--- src/rtl/vip_axi4_burst_addr_gen.sv ---
// Expands one AXI4 AW/AR request into a per-beat stream of address, strobe, index and last.
// Handles FIXED/INCR/WRAP arithmetic, narrow-transfer strobes and flags illegal or 4 KB-crossing requests.
module vip_axi4_burst_addr_gen #(
  parameter int ADDR_WIDTH_P = 32,
  parameter int DATA_WIDTH_P = 64,
  parameter int STRB_WIDTH_P = DATA_WIDTH_P / 8,
  parameter int ID_WIDTH_P   = 4
) (
  input  logic                    clk,
  input  logic                    rst_n,
  input  logic                    req_valid,
  output logic                    req_ready,
  input  logic [ID_WIDTH_P-1:0]   req_id,
  input  logic [ADDR_WIDTH_P-1:0] req_addr,
  input  logic [7:0]              req_len,
  input  logic [2:0]              req_size,
  input  logic [1:0]              req_burst,
  output logic                    beat_valid,
  input  logic                    beat_ready,
  output logic [ID_WIDTH_P-1:0]   beat_id,
  output logic [ADDR_WIDTH_P-1:0] beat_addr,
  output logic [STRB_WIDTH_P-1:0] beat_strb,
  output logic [7:0]              beat_index,
  output logic                    beat_last,
  output logic                    err_illegal,
  output logic                    err_4k
);

  typedef enum logic [1:0] {IDLE, CHECK, BURST} state_e;

  localparam logic [1:0] BURST_FIXED = 2'b00;
  localparam logic [1:0] BURST_INCR  = 2'b01;
  localparam logic [1:0] BURST_WRAP  = 2'b10;
  localparam logic [1:0] BURST_RSVD  = 2'b11;

  localparam logic [ADDR_WIDTH_P-1:0] LANE_MASK = ADDR_WIDTH_P'(DATA_WIDTH_P / 8 - 1);
  localparam logic [ADDR_WIDTH_P-1:0] ONE       = ADDR_WIDTH_P'(1);

  state_e                  state_q, state_d;
  logic [ID_WIDTH_P-1:0]   id_q, id_d;
  logic [ADDR_WIDTH_P-1:0] addr_q, addr_d;
  logic [7:0]              len_q, len_d;
  logic [2:0]              size_q, size_d;
  logic [1:0]              burst_q, burst_d;

  logic                    beat_valid_q, beat_valid_d;
  logic [ADDR_WIDTH_P-1:0] beat_addr_q, beat_addr_d;
  logic [STRB_WIDTH_P-1:0] beat_strb_q, beat_strb_d;
  logic [7:0]              beat_index_q, beat_index_d;
  logic                    beat_last_q, beat_last_d;

  logic [ADDR_WIDTH_P-1:0] size_bytes, size_mask, aligned_start, total_bytes;
  logic [ADDR_WIDTH_P-1:0] wrap_lower, last_byte, cur_aligned, incr_next, next_addr;
  logic                    illegal, cross_4k;

  // Lanes lo..hi where lo is the byte offset and hi ends the size-aligned container.
  function automatic logic [STRB_WIDTH_P-1:0] lanes(input logic [ADDR_WIDTH_P-1:0] a,
                                                    input logic [ADDR_WIDTH_P-1:0] sb);
    logic [ADDR_WIDTH_P-1:0] lo, hi;
    logic [STRB_WIDTH_P-1:0] m;
    lo = a & LANE_MASK;
    hi = ((a & ~(sb - ONE)) & LANE_MASK) + sb - ONE;
    m  = '0;
    for (int unsigned i = 0; i < STRB_WIDTH_P; i++) begin
      m[i] = (ADDR_WIDTH_P'(i) >= lo) && (ADDR_WIDTH_P'(i) <= hi);
    end
    return m;
  endfunction

  always_comb begin
    size_bytes    = ONE << size_q;
    size_mask     = size_bytes - ONE;
    aligned_start = addr_q & ~size_mask;
    total_bytes   = size_bytes * (ADDR_WIDTH_P'(len_q) + ONE);
    wrap_lower    = addr_q & ~(total_bytes - ONE);
    last_byte     = aligned_start + total_bytes - ONE;
    cross_4k      = |((last_byte ^ addr_q) >> 12);
    illegal       = (burst_q == BURST_RSVD)
                 || (size_bytes > ADDR_WIDTH_P'(STRB_WIDTH_P))
                 || ((burst_q == BURST_WRAP) && !((len_q == 8'd1) || (len_q == 8'd3)
                                                  || (len_q == 8'd7) || (len_q == 8'd15)))
                 || ((burst_q == BURST_FIXED) && (len_q > 8'd15));
    cur_aligned   = beat_addr_q & ~size_mask;
    incr_next     = cur_aligned + size_bytes;
    unique case (burst_q)
      BURST_FIXED: next_addr = addr_q;
      BURST_WRAP:  next_addr = (incr_next == wrap_lower + total_bytes) ? wrap_lower : incr_next;
      default:     next_addr = incr_next;
    endcase
  end

  always_ff @(posedge clk or negedge rst_n) begin
    if (!rst_n) begin
      state_q      <= IDLE;
      id_q         <= '0;
      addr_q       <= '0;
      len_q        <= '0;
      size_q       <= '0;
      burst_q      <= '0;
      beat_valid_q <= 1'b0;
      beat_addr_q  <= '0;
      beat_strb_q  <= '0;
      beat_index_q <= '0;
      beat_last_q  <= 1'b0;
    end else begin
      state_q      <= state_d;
      id_q         <= id_d;
      addr_q       <= addr_d;
      len_q        <= len_d;
      size_q       <= size_d;
      burst_q      <= burst_d;
      beat_valid_q <= beat_valid_d;
      beat_addr_q  <= beat_addr_d;
      beat_strb_q  <= beat_strb_d;
      beat_index_q <= beat_index_d;
      beat_last_q  <= beat_last_d;
    end
  end

  always_comb begin
    state_d = state_q;
    unique case (state_q)
      IDLE:    if (req_valid) state_d = CHECK;
      CHECK:   state_d = illegal ? IDLE : BURST;
      BURST:   if (beat_ready && beat_last_q) state_d = IDLE;
      default: state_d = IDLE;
    endcase
  end

  always_comb begin
    id_d         = id_q;
    addr_d       = addr_q;
    len_d        = len_q;
    size_d       = size_q;
    burst_d      = burst_q;
    beat_valid_d = beat_valid_q;
    beat_addr_d  = beat_addr_q;
    beat_strb_d  = beat_strb_q;
    beat_index_d = beat_index_q;
    beat_last_d  = beat_last_q;
    unique case (state_q)
      IDLE: begin
        if (req_valid) begin
          id_d    = req_id;
          addr_d  = req_addr;
          len_d   = req_len;
          size_d  = req_size;
          burst_d = req_burst;
        end
      end
      CHECK: begin
        if (!illegal) begin
          beat_valid_d = 1'b1;
          beat_addr_d  = addr_q;
          beat_strb_d  = lanes(addr_q, size_bytes);
          beat_index_d = 8'd0;
          beat_last_d  = (len_q == 8'd0);
        end
      end
      BURST: begin
        if (beat_ready) begin
          if (beat_last_q) begin
            beat_valid_d = 1'b0;
          end else begin
            beat_addr_d  = next_addr;
            beat_strb_d  = lanes(next_addr, size_bytes);
            beat_index_d = beat_index_q + 8'd1;
            beat_last_d  = ((beat_index_q + 8'd1) == len_q);
          end
        end
      end
      default: ;
    endcase
  end

  always_comb begin
    req_ready   = (state_q == IDLE);
    err_illegal = (state_q == CHECK) && illegal;
    err_4k      = (state_q == CHECK) && !illegal && (burst_q == BURST_INCR) && cross_4k;
  end

  assign beat_valid = beat_valid_q;
  assign beat_id    = id_q;
  assign beat_addr  = beat_addr_q;
  assign beat_strb  = beat_strb_q;
  assign beat_index = beat_index_q;
  assign beat_last  = beat_last_q;

endmodule

--- config.mk ---
export PLATFORM = asap7
export DESIGN_NAME = vip_axi4_burst_addr_gen
export DESIGN_NICKNAME = d
export VERILOG_FILES = /design/src/rtl/vip_axi4_burst_addr_gen.sv
export SDC_FILE = /design/constraint.sdc
export NUM_CORES = 1
export LEC_CHECK = 0
export ABC_AREA = 1
export BUFFER_PORTS_ARGS = -buffer_cell BUFx3_ASAP7_75t_R
export CORE_ASPECT_RATIO = 1.1
export CORE_MARGIN = 1
export CORE_UTILIZATION = 60
export CORNER = TC
export DETAILED_ROUTE_END_ITERATION = 6
export PLACE_DENSITY = 0.81
export SLEW_MARGIN = 20
export SYNTH_ARGS = -nofsm -noshare
export SYNTH_HDL_FRONTEND = slang
export SYNTH_SLANG_ARGS = --single-unit
--- constraint.sdc ---
# times in ps, capacitances in fF
create_clock -name clk -period 1450 [get_ports clk]
set_input_delay 435 -clock clk [delete_from_list [all_inputs] [get_ports clk]]
set_output_delay 435 -clock clk [all_outputs]
set_load 3 [all_outputs]
Word-level counts from Yosys, hierarchy flattened

Index checks and enable logic that the tools add are counted.

Bitwise gates (word level): 7
Shifts and indexed selects: 1
Add/sub/neg operators: 12
Muxes and demuxes: 26
Reductions and logical operators: 39
Equality and inequality tests: 17
Magnitude comparators: 32
Divide/modulo/power cells: 0
Multiply operators: 1

Operators with widths:

| cell                                                            | count |
|---|---|
| <= comparator 3 x 32 -> 1 bit (first input constant)            | 8 |
| subtractor 32 x 1 -> 32 bit (second input constant)             | 5 |
| <= comparator 2 x 32 -> 1 bit (first input constant)            | 4 |
| 2-to-1 mux 32 bit                                               | 4 |
| case mux 32 bit (2 select lines)                                | 2 |
| adder 32 bit                                                    | 3 |
| AND 32 bit                                                      | 3 |
| adder 3 x 32 -> 32 bit                                          | 2 |
| <= comparator 1 x 32 -> 1 bit (first input constant)            | 2 |
| inverter 32 bit                                                 | 2 |
| 2-to-1 mux 8 bit                                                | 6 |
| == test 32 bit                                                  | 1 |
| greater-than comparator 32 x 4 -> 1 bit (second input constant) | 1 |
| multiplier 32 x 9 -> 32 bit                                     | 1 |
| case mux 8 bit (2 select lines)                                 | 2 |
| << shifter 1 x 3 -> 32 bit (first input constant)               | 1 |
| XOR 32 bit                                                      | 1 |
| >= comparator 3 bit (first input constant)                      | 8 |
| logical AND 1 bit                                               | 21 |
| OR reduction 20 bit                                             | 1 |
| >= comparator 1 x 3 -> 1 bit (first input constant)             | 4 |
| >= comparator 2 x 3 -> 1 bit (first input constant)             | 4 |
| inequality test 2 bit (second input constant)                   | 6 |
| adder 8 x 1 -> 9 bit (second input constant)                    | 1 |
| other kinds (22)                                                | 42 |

Input bits: 53
Bits in read-only memories: 0
Output and inout bits: 57
Logic and storage cells: 146
Bits in writable memories: 0
Bits in latches: 0
Register bits: 101
Memories: 0

Logic depth before layout (Yosys ltp)

Gate-level depths: netlist of the first run.

Depth after elaboration: 17
Mapped depth: 35
Mapped depth without buffers: 32

Worst setup path before layout of the first run

No wires, ideal clock.

Path type: register to output
Start point: register len_q[0]
End point: output port err_4k
Arrival time: 580.6 ps
Stages on the path, launching flop included: 22
Required time: 1015.0 ps
Path buffers: 1
Path slack: 434.4 ps
Cells stage by stage: DFFASRHQNx1 -> BUFx12f -> NOR3x2 -> NAND2x2 -> NAND2x2 -> INVx1 -> AOI21x1 -> NAND3x1 -> NOR2x1 -> NAND2x1 -> INVx1 -> NOR2x1 -> XOR2x2 -> OA211x2 -> AO21x1 -> AO221x1 -> AO21x1 -> NAND2x1 -> OA21x2 -> OA21x2 -> XOR2x2 -> AOI21x1

Word-level cells in the longest chain between the ends: 12
Elaborated cells between the ends (all ways): 23
Those cells by class: 3 x add/sub; 1 x mul; 1 x order compare; 4 x eq/ne; 1 x bitwise; 13 x reduce/logical

Ends and longest elaborated chain:

| element                                                                              | line | RTL |
|---|---|---|
| start: declaration                                                                   | 42   | `logic [7:0] len_q, len_d;` |
| start signal: assignment                                                             | 109  | `len_q <= len_d;` |
| parallel branches: the longest is 11 deep, another holds multiplier 32 x 9 -> 32 bit | n/a  |  |
| logical AND 1 bit *                                                                  | 179  | `err_4k = (state_q == CHECK) && !illegal && (burst_q == BURST_INCR) && cross_4k;` |
| end: declaration                                                                     | 26   | `output logic err_4k` |

Every way passes the cells marked *.

Worst setup path in the final report of the first run

Start point: register size_q[2]
End point: output port err_4k

Word-level cells in the longest chain between the ends: 9
Elaborated cells between the ends (all ways): 17
Those cells by class: 3 x add/sub; 1 x mul; 1 x order compare; 1 x shift; 3 x bitwise; 8 x reduce/logical

Ends and longest elaborated chain:

| element                                                                             | line | RTL |
|---|---|---|
| start: declaration                                                                  | 43   | `logic [2:0] size_q, size_d;` |
| start signal: assignment                                                            | 110  | `size_q <= size_d;` |
| << shifter 1 x 3 -> 32 bit *                                                        | 71   | `size_bytes = ONE << size_q;` |
| parallel branches: the longest is 7 deep, another holds multiplier 32 x 9 -> 32 bit | n/a  |  |
| logical AND 1 bit *                                                                 | 179  |  |

Marks and branches as above.

==> run metrics, run 1 <==
# DRC=0; Mean Syn Cell Area=0.116 um2; sw frac=54.9%; Pins Over Slew Limit=0; postcts setup bufs=0; most frequent cell after synthesis=NOR2x1; die height=20.4 um; hold-fix buffers at CTS=0; latest clock arrival within the worst-skew pair=76 ps; FFs w/ async S/R, synth=100%; Slowest cell on crit path=DFFASRHQNx1; H-Tree Depth=3; Max Clk Rate=787 MHz; vias in the first global route=12.9k; cell-internal power=0.550 mW; max_slew headroom=21.9%; Comb pwr share=79.8%; yosys warns=1; area growth from synthesis to layout=7.45%; cells along the critical path=INVx1 -> NAND3x2 -> INVx2 -> AND2x2 -> NOR2x1 -> NAND3x1 -> NOR2x1 -> NAND2x1 -> INVx1 -> NOR2x1 -> XOR2x2 -> OA211x2 -> AO21x1 -> AO221x1 -> AO21x1 -> NAND2x1 -> OA21x2 -> OA21x2 -> XOR2x2 -> AOI21x1 -> BUFx3; Setup Total Neg Slack=0 ps; Psw=0.669 mW; Synth area leaders=DFFASRHQNx1 21%, NOR2x1 11%, NAND2x1 8.7%, XOR2x2 8.1%, AO21x1 7.6%; outcome=complete, no violations; Num CTS Buffers=9; share of cells above drive strength 1=24.1%; Setup crit end kind=output port; Core Region=302 um2; sequential area share after synthesis=20.7%; instance area at placement=197 um2; total power=1.22 mW; # rows=67; die area=382 um2; Wirelength per Cell=2.13 um; Crit Path Class=reg -> out; Synth area leader=DFFASRHQNx1; Worst setup SP type=register; MaxCap Viol Count=0; most used cell, CP=NOR2x1; M2 GRT Util=27.8%; ANT cells=0; clock skew=5.82 ps; Fill cells=1710; worst-case clock buffer depth=2; clk sinks=101; max incr delay on CP=157 ps; RSZ-0062 raised after global routing=no; part of the power in registers=16.6%; Distinct cells, synth=42; Main synth FF type=DFFASRHQNx1; initial core utilization=61.2%; Worst EP required=1015 ps; M3 Use GR=29.8%; area of the multi-input gates=131 um2; Post-layout nets=1804; Hold Path Class=reg -> reg; Starting DRT DRC Count=303; Final Cell Area=199 um2; #FFs+latches synth=101; Clk pwr share=3.6%; VDD IR max=2570 uV; crit path DAT=835 ps; GR Util All Layers=13.1%; Post-Route WL=4020 um; Slew @ Worst Pin=250 ps; Reg area=38.3 um2; Gate Count Post-Synth=1593; Final Setup Violations=0; Cell Area, Synth=185 um2; global-route wire length before repair=6390 um; ANT nets after route=0; Die W=18.7 um; busiest layer in global routing=M3; most frequent cells after synthesis=239 x NOR2x1, 203 x INVx1, 183 x NAND2x1, 161 x AO21x1, 101 x DFFASRHQNx1; Vias/cell=7.30; CTS tree=done; final worst-path cycle share=87.6%; post-DP HPWL=3120 um; post-layout min period=1270 ps; Vias=13.8k; total grt overflow=0; post_cts resized=0; I/O Buffers=109; LEAKAGE=146 nW; largest net degree at the start of global routing=100; M4 usage=2.98%; Hold Vio Cnt, Final=0; DRT Pass-1 Iters=4; clk root buf=BUFx4; clk slew on worst S/H paths=33 ps; worst-path maximum fanout=14; top cell type's share of synthesized area=20.7%; GPL Wtd Cong=0.602; PD cells=6130 nW/um2; Ports=110
## placed cells by master, fill, tap and decap left out, types with 7 or more instances in the layout
cell and instances:
AND2x2 56, AND3x1 41, AO21x1 161, AO22x1 10, AOI21x1 73, AOI22x1 15, BUFx3 115, BUFx4 9
DFFASRHQNx1 101, INVx1 203, INVx2 9, NAND2x1 183, NAND2x2 16, NAND3x1 33, NAND3x2 7, NOR2x1 239
NOR2x2 23, NOR3x1 20, OA211x2 16, OA21x2 42, OAI21x1 81, OAI22x1 19, OR2x2 9, OR3x1 20
TIEHIx1 101, XNOR2x2 14, XOR2x2 93
## worst paths after layout
path	from	endpoint	slack [ps]	cells past startpoint
min in group asynchronous	rst_n	beat_id[3]$_DFFE_PN0P_	368	1
min reg2reg	beat_addr[8]$_DFFE_PN0P_	beat_addr[8]$_DFFE_PN0P_	57	1
min	beat_addr[8]$_DFFE_PN0P_	beat_addr[8]$_DFFE_PN0P_	57	1
max	size_q[2]$_DFFE_PN0P_	err_4k	180	21
max in group asynchronous	rst_n	beat_addr[22]$_DFFE_PN0P_	915	2
max reg2reg	size_q[2]$_DFFE_PN0P_	beat_addr[5]$_DFFE_PN0P_	318	28
## registers in the layout (all words and copies together), names as in the netlist, 2 cells and up
name	cells
addr_q	32
beat_addr	32
beat_index	8
beat_strb	8
len_q	8
beat_id	4
size_q	3
burst_q	2
state_q	2
## logic make-up after synthesis
group                      synth area share [%]
DFF                                        20.7
xor gates and xnor gates                   9.47
other                                    0.0237
buffers and inverters                      8.39
adders and majority gates                 0.473
AOI/OAI and AO/OA                          25.4
and+or+nand+nor                            35.5
## critical path: cells and delay by family (launching register included)
kind,cells,cell delay [ps]
AND/OR/NAND/NOR,8,205
buffers and inverters,4,154
XOR/XNOR,2,59
AO/OA/AOI/OAI,7,177
flip-flops,1,157
## per-layer routing
metal,vias up,wire (um)
M1,5358,-
M2,7527,1370
M3,782,2190
M4,99,360
M5,0,93
M6,0,0
M7,-,0
## through the flow
stage / hold WS (ps) / util (%) / setup slack [ps] / cells
finish: 56.9 / 65.8 / 180 / 1885
global route: 58.4 / 65.8 / 149 / 1885
CTS: 56.7 / 65.8 / 186 / 1885
detailed placement: 57.8 / 65.3 / 274 / 1871
global placement: 57.7 / 65.3 / 288 / 1871
floorplan: 55.8 / - / 434 / 1693
## power by group through the flow
stage	sequential (mW)	clock (mW)	combinational, mW
CTS	0.201	0.0448	0.970
finish	0.202	0.0443	0.973
global placement	0.203	0	0.957
floorplan	0.165	0	0.902
detailed placement	0.204	0	0.967
global route	0.206	0.0475	1.01
## final cells by class
| type | instances | share of cell area, % |
|---|---|---|
| Tie cell | 101 | 2.22 |
| Inverter | 212 | 4.73 |
| Timing Repair Buffer | 116 | 5.14 |
| Clock inverter | 5 | 0.235 |
| Sequential cell | 101 | 19.3 |
| Multi-Input combinational cell | 1207 | 66.0 |
| Tap cell | 134 | 1.97 |
| Clock buffer | 9 | 0.462 |
(Power assumes the default switching activity.)
==> run 2, diff against run 1 <==
Settings changed: ABC_AREA 1 to not set, CAP_MARGIN set to 20, PLACE_DENSITY 0.81 to 0.82.
==> run metrics, run 2 <==
busiest layer in global routing=M3; #FFs+latches synth=101; ANT cells=0; Num CTS Buffers=9; GPL Wtd Cong=0.621; Hold Vio Cnt, Final=0; latest clock arrival within the worst-skew pair=74 ps; Worst setup SP type=register; yosys warns=1; Synth area leaders=DFFASRHQNx1 22%, XNOR2x2 8.1%, AO21x1 7.9%, NAND2x1 4.5%, NOR2x1 4.5%; M2 GRT Util=30.0%; FFs w/ async S/R, synth=100%; Wirelength per Cell=2.50 um; total power=1.16 mW; cell count after placement=1692; Main synth FF type=DFFASRHQNx1; post-layout min period=1293 ps; final cell count without fillers=1708; Vias/cell=8.55; Setup crit end kind=output port; Starting DRT DRC Count=531; xor and xnor area share after synthesis=9.37%; CTS tree=done; final worst-path cycle share=89.2%; cell-internal power=0.592 mW; crit path launch=len_q[2]$_DFFE_PN0P_; LEAKAGE=140 nW; FF-to-FF Start=len_q[2]$_DFFE_PN0P_; total grt overflow=0; post_cts resized=0; RSZ-0062 raised after global routing=no; # DRC=0; DRT Pass-1 Iters=4; top cell type's share of synthesized area=21.9%; PD cells=6220 nW/um2; Synth area leader=DFFASRHQNx1; H-Tree Depth=3; M4 usage=2.56%; Setup Total Neg Slack=0 ps; part of the power in registers=18.3%; postcts setup bufs=0; Simple-Gate Fraction of Synth Area=32.0%; die height=19.9 um; worst-path maximum fanout=18; compound-gate portion of the synthesized area=28.5%; area growth from synthesis to layout=7.31%; GR Util All Layers=13.9%; global-route wire length before repair=6560 um; most common cell after layout, fill and taps aside=AO21x1; Fill cells=1560; Slew @ Worst Pin=228 ps; Hold Path Class=reg -> reg; worst-case clock buffer depth=2; Max Clk Rate=773 MHz; clk sinks=101; crit path DAT=858 ps; most frequent cells after synthesis=158 x AO21x1, 101 x DFFASRHQNx1, 101 x INVx1, 93 x BUFx2; worst setup margin=157 ps; commonest cells after routing, fill and taps aside=158 x AO21x1, 118 x BUFx3, 101 x INVx1, 101 x DFFASRHQNx1, 101 x TIEHIx1; Post-layout nets=1629; Gate Count Post-Synth=1448; most frequent cell after synthesis=AO21x1; initial core utilization=61.4%; die area=363 um2; clock skew=7.16 ps; max_slew headroom=28.8%; instance area at placement=185 um2; largest net degree at the start of global routing=100; VDD IR max=2180 uV; Crit Path Class=reg -> out; Core Region=284 um2; largest family of logic cells by synthesized area=simple AND/OR/NAND/NOR gates; Worst EP required=1015 ps; Post-Route WL=4270 um; Post-Place Setup Slack=248 ps; share of cells above drive strength 1=32.1%; hold-fix buffers at CTS=0; Clk pwr share=4.5%; Distinct cells, synth=46; Final Setup Violations=0; # rows=65; HP Start=beat_strb[7]$_DFFE_PN0P_; synthesized-area fraction occupied by adder cells=0.877%; outcome=complete, no violations; Mean Syn Cell Area=0.121 um2; M3 Use GR=31.4%; Final Cell Area=187 um2; clk slew on worst S/H paths=36 ps; Pins Over Slew Limit=0; post-DP HPWL=3270 um; vias in the first global route=12.7k; Comb pwr share=77.3%; Vias=14.6k; Die W=18.3 um; Ports=110; ANT nets after route=0; MaxCap Viol Count=0; sw frac=49.1%; Cell Area, Synth=175 um2; sequential area share after synthesis=21.9%; Psw=0.572 mW; clk root buf=BUFx4; I/O Buffers=109
-- run 2: changes by cell type after synthesis, sizes merged, moves of 34 or more --
cell,previous run,this run
INV,212,101
XOR2,95,14
OR3,20,81
AOI21,73,19
AND4,5,39
OR4,2,48
NOR2,262,90
XNOR2,14,88
NAND2,199,92
-- run 2: final cells by class --
cell class,instances,area [um2],share of cell area (%)
clock inverters,6,1.36,0.724
repair buffers,119,10.5,5.59
well taps,130,3.79,2.02
multi-input cells,1140,123,65.9
tie cells,101,4.42,2.36
clock buffers,10,1.12,0.599
inverters,101,4.42,2.36
flip-flops and latches,101,38.3,20.4
-- run 2: kinds of logic after synthesis --
logic type | after synthesis
simple gates | 590
compound gates | 438
buf+inv | 206
xor+xnor | 102
flops | 101
fa+ha+maj | 10
other cells | 1
-- run 2: critical path: stages (launching register included) --
cell and delay, ps:
DFFASRHQNx1 122, OR4x1 103, AND4x1 39, OR4x1 43, AO221x1 48, OR3x1 48, MAJx2 33, OR2x2 22
OA211x2 34, AO21x1 28, OA21x2 27, AO221x1 28, AO221x1 28, OA21x2 20, MAJx2 30, MAJx2 31
MAJx2 27, OR2x2 23, OA21x2 23, BUFx3 20
-- run 2: routing by layer --
| metal | part of all wire (%) | up-vias | routed length (um) |
|---|---|---|---|
| M1 | - | 5350 | - |
| M2 | 32 | 7901 | 1370 |
| M3 | 53 | 1244 | 2280 |
| M4 | 12 | 103 | 514 |
| M5 | 2.6 | 0 | 113 |
| M6 | 0 | 0 | 0 |
| M7 | 0 | - | 0 |
-- run 2: power groups by stage --
stage | clock network [mW] | logic [mW] | registers, mW
2_1_floorplan | 0 | 0.842 | 0.167
3_3_place_gp | 0 | 0.880 | 0.213
3_5_place_dp | 0 | 0.888 | 0.214
4_1_cts | 0.0526 | 0.890 | 0.211
5_1_grt | 0.0548 | 0.929 | 0.216
6_report | 0.0521 | 0.900 | 0.213
-- run 2: through the flow --
| stage | utilization [%] | hold WS [ps] |
|---|---|---|
| finish | 65.9 | 57.6 |
| floorplan | - | 56.0 |
| global placement | 65.0 | 58.7 |
| CTS | 65.9 | 58.3 |
| global route | 65.9 | 58.9 |
| detailed placement | 65.0 | 60.0 |
-- run 2: final timing paths --
check	end	slack (ps)	depth (start not counted)
min reg2reg	beat_strb[7]$_DFFE_PN0P_	58	1
max in group asynchronous	beat_addr[25]$_DFFE_PN0P_	919	2
max reg2reg	beat_addr[29]$_DFFE_PN0P_	333	18
max	err_4k	157	19
min in group asynchronous	beat_id[3]$_DFFE_PN0P_	378	1
min	beat_strb[7]$_DFFE_PN0P_	58	1
==> run 3, diff against run 2 <==
Clock period 1450 ps to 1255 ps, I/O delays scaled along.
==> run metrics, run 3 (synthesized netlist as in run 2, its figures left out) <==
max incr delay on CP=96 ps; Num CTS Buffers=9; Worst setup endpoint=err_4k; GR Util All Layers=14.1%; Psw=0.658 mW; Post-Route WL=4300 um; Wirelength per Cell=2.52 um; global-route wire length before repair=6670 um; Fill cells=1603; VDD IR max=2760 uV; Post-Place Setup Slack=144 ps; cell count after placement=1695; worst setup margin=56.4 ps; cell family contributing the most delay on the critical path=simple AND/OR/NAND/NOR gates; CTS tree=done; DRT Pass-1 Iters=4; worst-path maximum fanout=17; Clk pwr share=4.0%; Final Cell Area=187 um2; latest clock arrival within the worst-skew pair=72 ps; R2R depth=18; post_cts resized=0; hold-fix buffers at CTS=0; Pins Over Slew Limit=0; instance area at placement=185 um2; commonest cells after routing, fill and taps aside=158 x AO21x1, 121 x BUFx3, 101 x INVx1, 101 x DFFASRHQNx1, 101 x TIEHIx1; worst-case clock buffer depth=2; post-layout min period=1199 ps; Core Util, Final=65.8%; FF-to-FF Start=len_q[3]$_DFFE_PN0P_; die height=19.9 um; Levels on crit path=19; crit path DAT=822 ps; H-Tree Depth=3; area of the multi-input gates=123 um2; final worst-path cycle share=95.5%; sw frac=49.1%; cells along the critical path=OR4x1 -> AND4x1 -> OR4x1 -> AO221x1 -> OR3x1 -> MAJx2 -> OR2x2 -> OA211x2 -> AO21x1 -> OA21x2 -> AO221x1 -> AO221x1 -> OA21x2 -> MAJx2 -> MAJx2 -> MAJx2 -> OR2x2 -> OA21x2 -> BUFx3; WP buf/inv=1; final cell count without fillers=1710; most common cell after layout, fill and taps aside=AO21x1; outcome=complete, no violations; clk sinks=101; ANT nets after route=0; # rows=65; GPL Wtd Cong=0.626; Worst EP required=879 ps; total power=1.34 mW; # DRC=0; clock skew=6.91 ps; LEAKAGE=140 nW; Max Clk Rate=834 MHz; area growth from synthesis to layout=7.18%; initial core utilization=61.4%; Setup Total Neg Slack=0 ps; Worst setup SP type=register; clk slew on worst S/H paths=34 ps; clk root buf=BUFx4; Vias/cell=8.46; flop-to-flop setup slack=176 ps; Crit Path Class=reg -> out; postcts setup bufs=0; Slowest cell on crit path=OR4x1; largest net degree at the start of global routing=100; I/O Buffers=109; Final Setup Violations=0; Setup crit end kind=output port; Hold Vio Cnt, Final=0; Hold WS=58.5 ps; Comb pwr share=77.8%; most used cell, CP=MAJx2; PD cells=7160 nW/um2; Ports=110; Starting DRT DRC Count=490; Vias=14.5k; share of cells above drive strength 1=32.2%; total grt overflow=0; max_slew headroom=35.1%; part of the power in registers=18.2%; ANT cells=0; Slew @ Worst Pin=208 ps; Core Region=284 um2; vias in the first global route=12.9k; Die W=18.3 um; Reg area=38.3 um2; Hold Path Class=reg -> reg; Post-layout nets=1632; cell-internal power=0.681 mW; die area=363 um2; crit path launch=len_q[3]$_DFFE_PN0P_; worst reg2reg endpoint=beat_addr[24]$_DFFE_PN0P_; RSZ-0062 raised after global routing=no; MaxCap Viol Count=0; post-DP HPWL=3320 um
run 3: changes by cell type in the layout (fill, tap and decap cells not counted), sizes merged:
cell	delta
BUF	+2
CKINVDC	-1
INV	+1
run 3: final cells by class:
class / instances / share of cell area (%)
Tap cell: 130 / 2.03
Inverter: 101 / 2.36
Multi-Input combinational cell: 1140 / 66.0
Tie cell: 101 / 2.36
Sequential cell: 101 / 20.5
Clock buffer: 9 / 0.491
Clock inverter: 6 / 0.577
Timing Repair Buffer: 122 / 5.74
run 3: metal layers:
metal | global-route usage [%] | wire length [um] | part of all wire, % | vias to the layer above
M7 | 0 | 0 | 0 | -
M6 | 0 | 5 | 0.12 | 0
M5 | 2.28 | 112 | 2.6 | 4
M4 | 2.64 | 445 | 10 | 97
M3 | 32.5 | 2340 | 54 | 1091
M2 | 30.1 | 1400 | 32 | 7926
M1 | - | - | - | 5356
run 3: how the worst min path moves through the flow:
stage	slack (ps)	end	start	cells past startpoint
2_1_floorplan	56	beat_strb[7]$_DFFE_PN0P_	beat_strb[7]$_DFFE_PN0P_	1
3_3_place_gp	59	beat_addr[29]$_DFFE_PN0P_	beat_addr[29]$_DFFE_PN0P_	1
3_5_place_dp	60	beat_addr[29]$_DFFE_PN0P_	beat_addr[29]$_DFFE_PN0P_	1
4_1_cts	58	beat_addr[24]$_DFFE_PN0P_	beat_addr[24]$_DFFE_PN0P_	1
5_1_grt	60	beat_addr[24]$_DFFE_PN0P_	beat_addr[24]$_DFFE_PN0P_	1
6_report	59	beat_addr[29]$_DFFE_PN0P_	beat_addr[29]$_DFFE_PN0P_	1
run 3: power groups by stage:
stage | Combinational, mW | Sequential (mW) | Clock (mW)
2_1_floorplan | 0.972 | 0.192 | 0
3_3_place_gp | 1.02 | 0.244 | 0
3_5_place_dp | 1.03 | 0.245 | 0
4_1_cts | 1.03 | 0.242 | 0.0548
5_1_grt | 1.08 | 0.248 | 0.0571
6_report | 1.04 | 0.243 | 0.0539
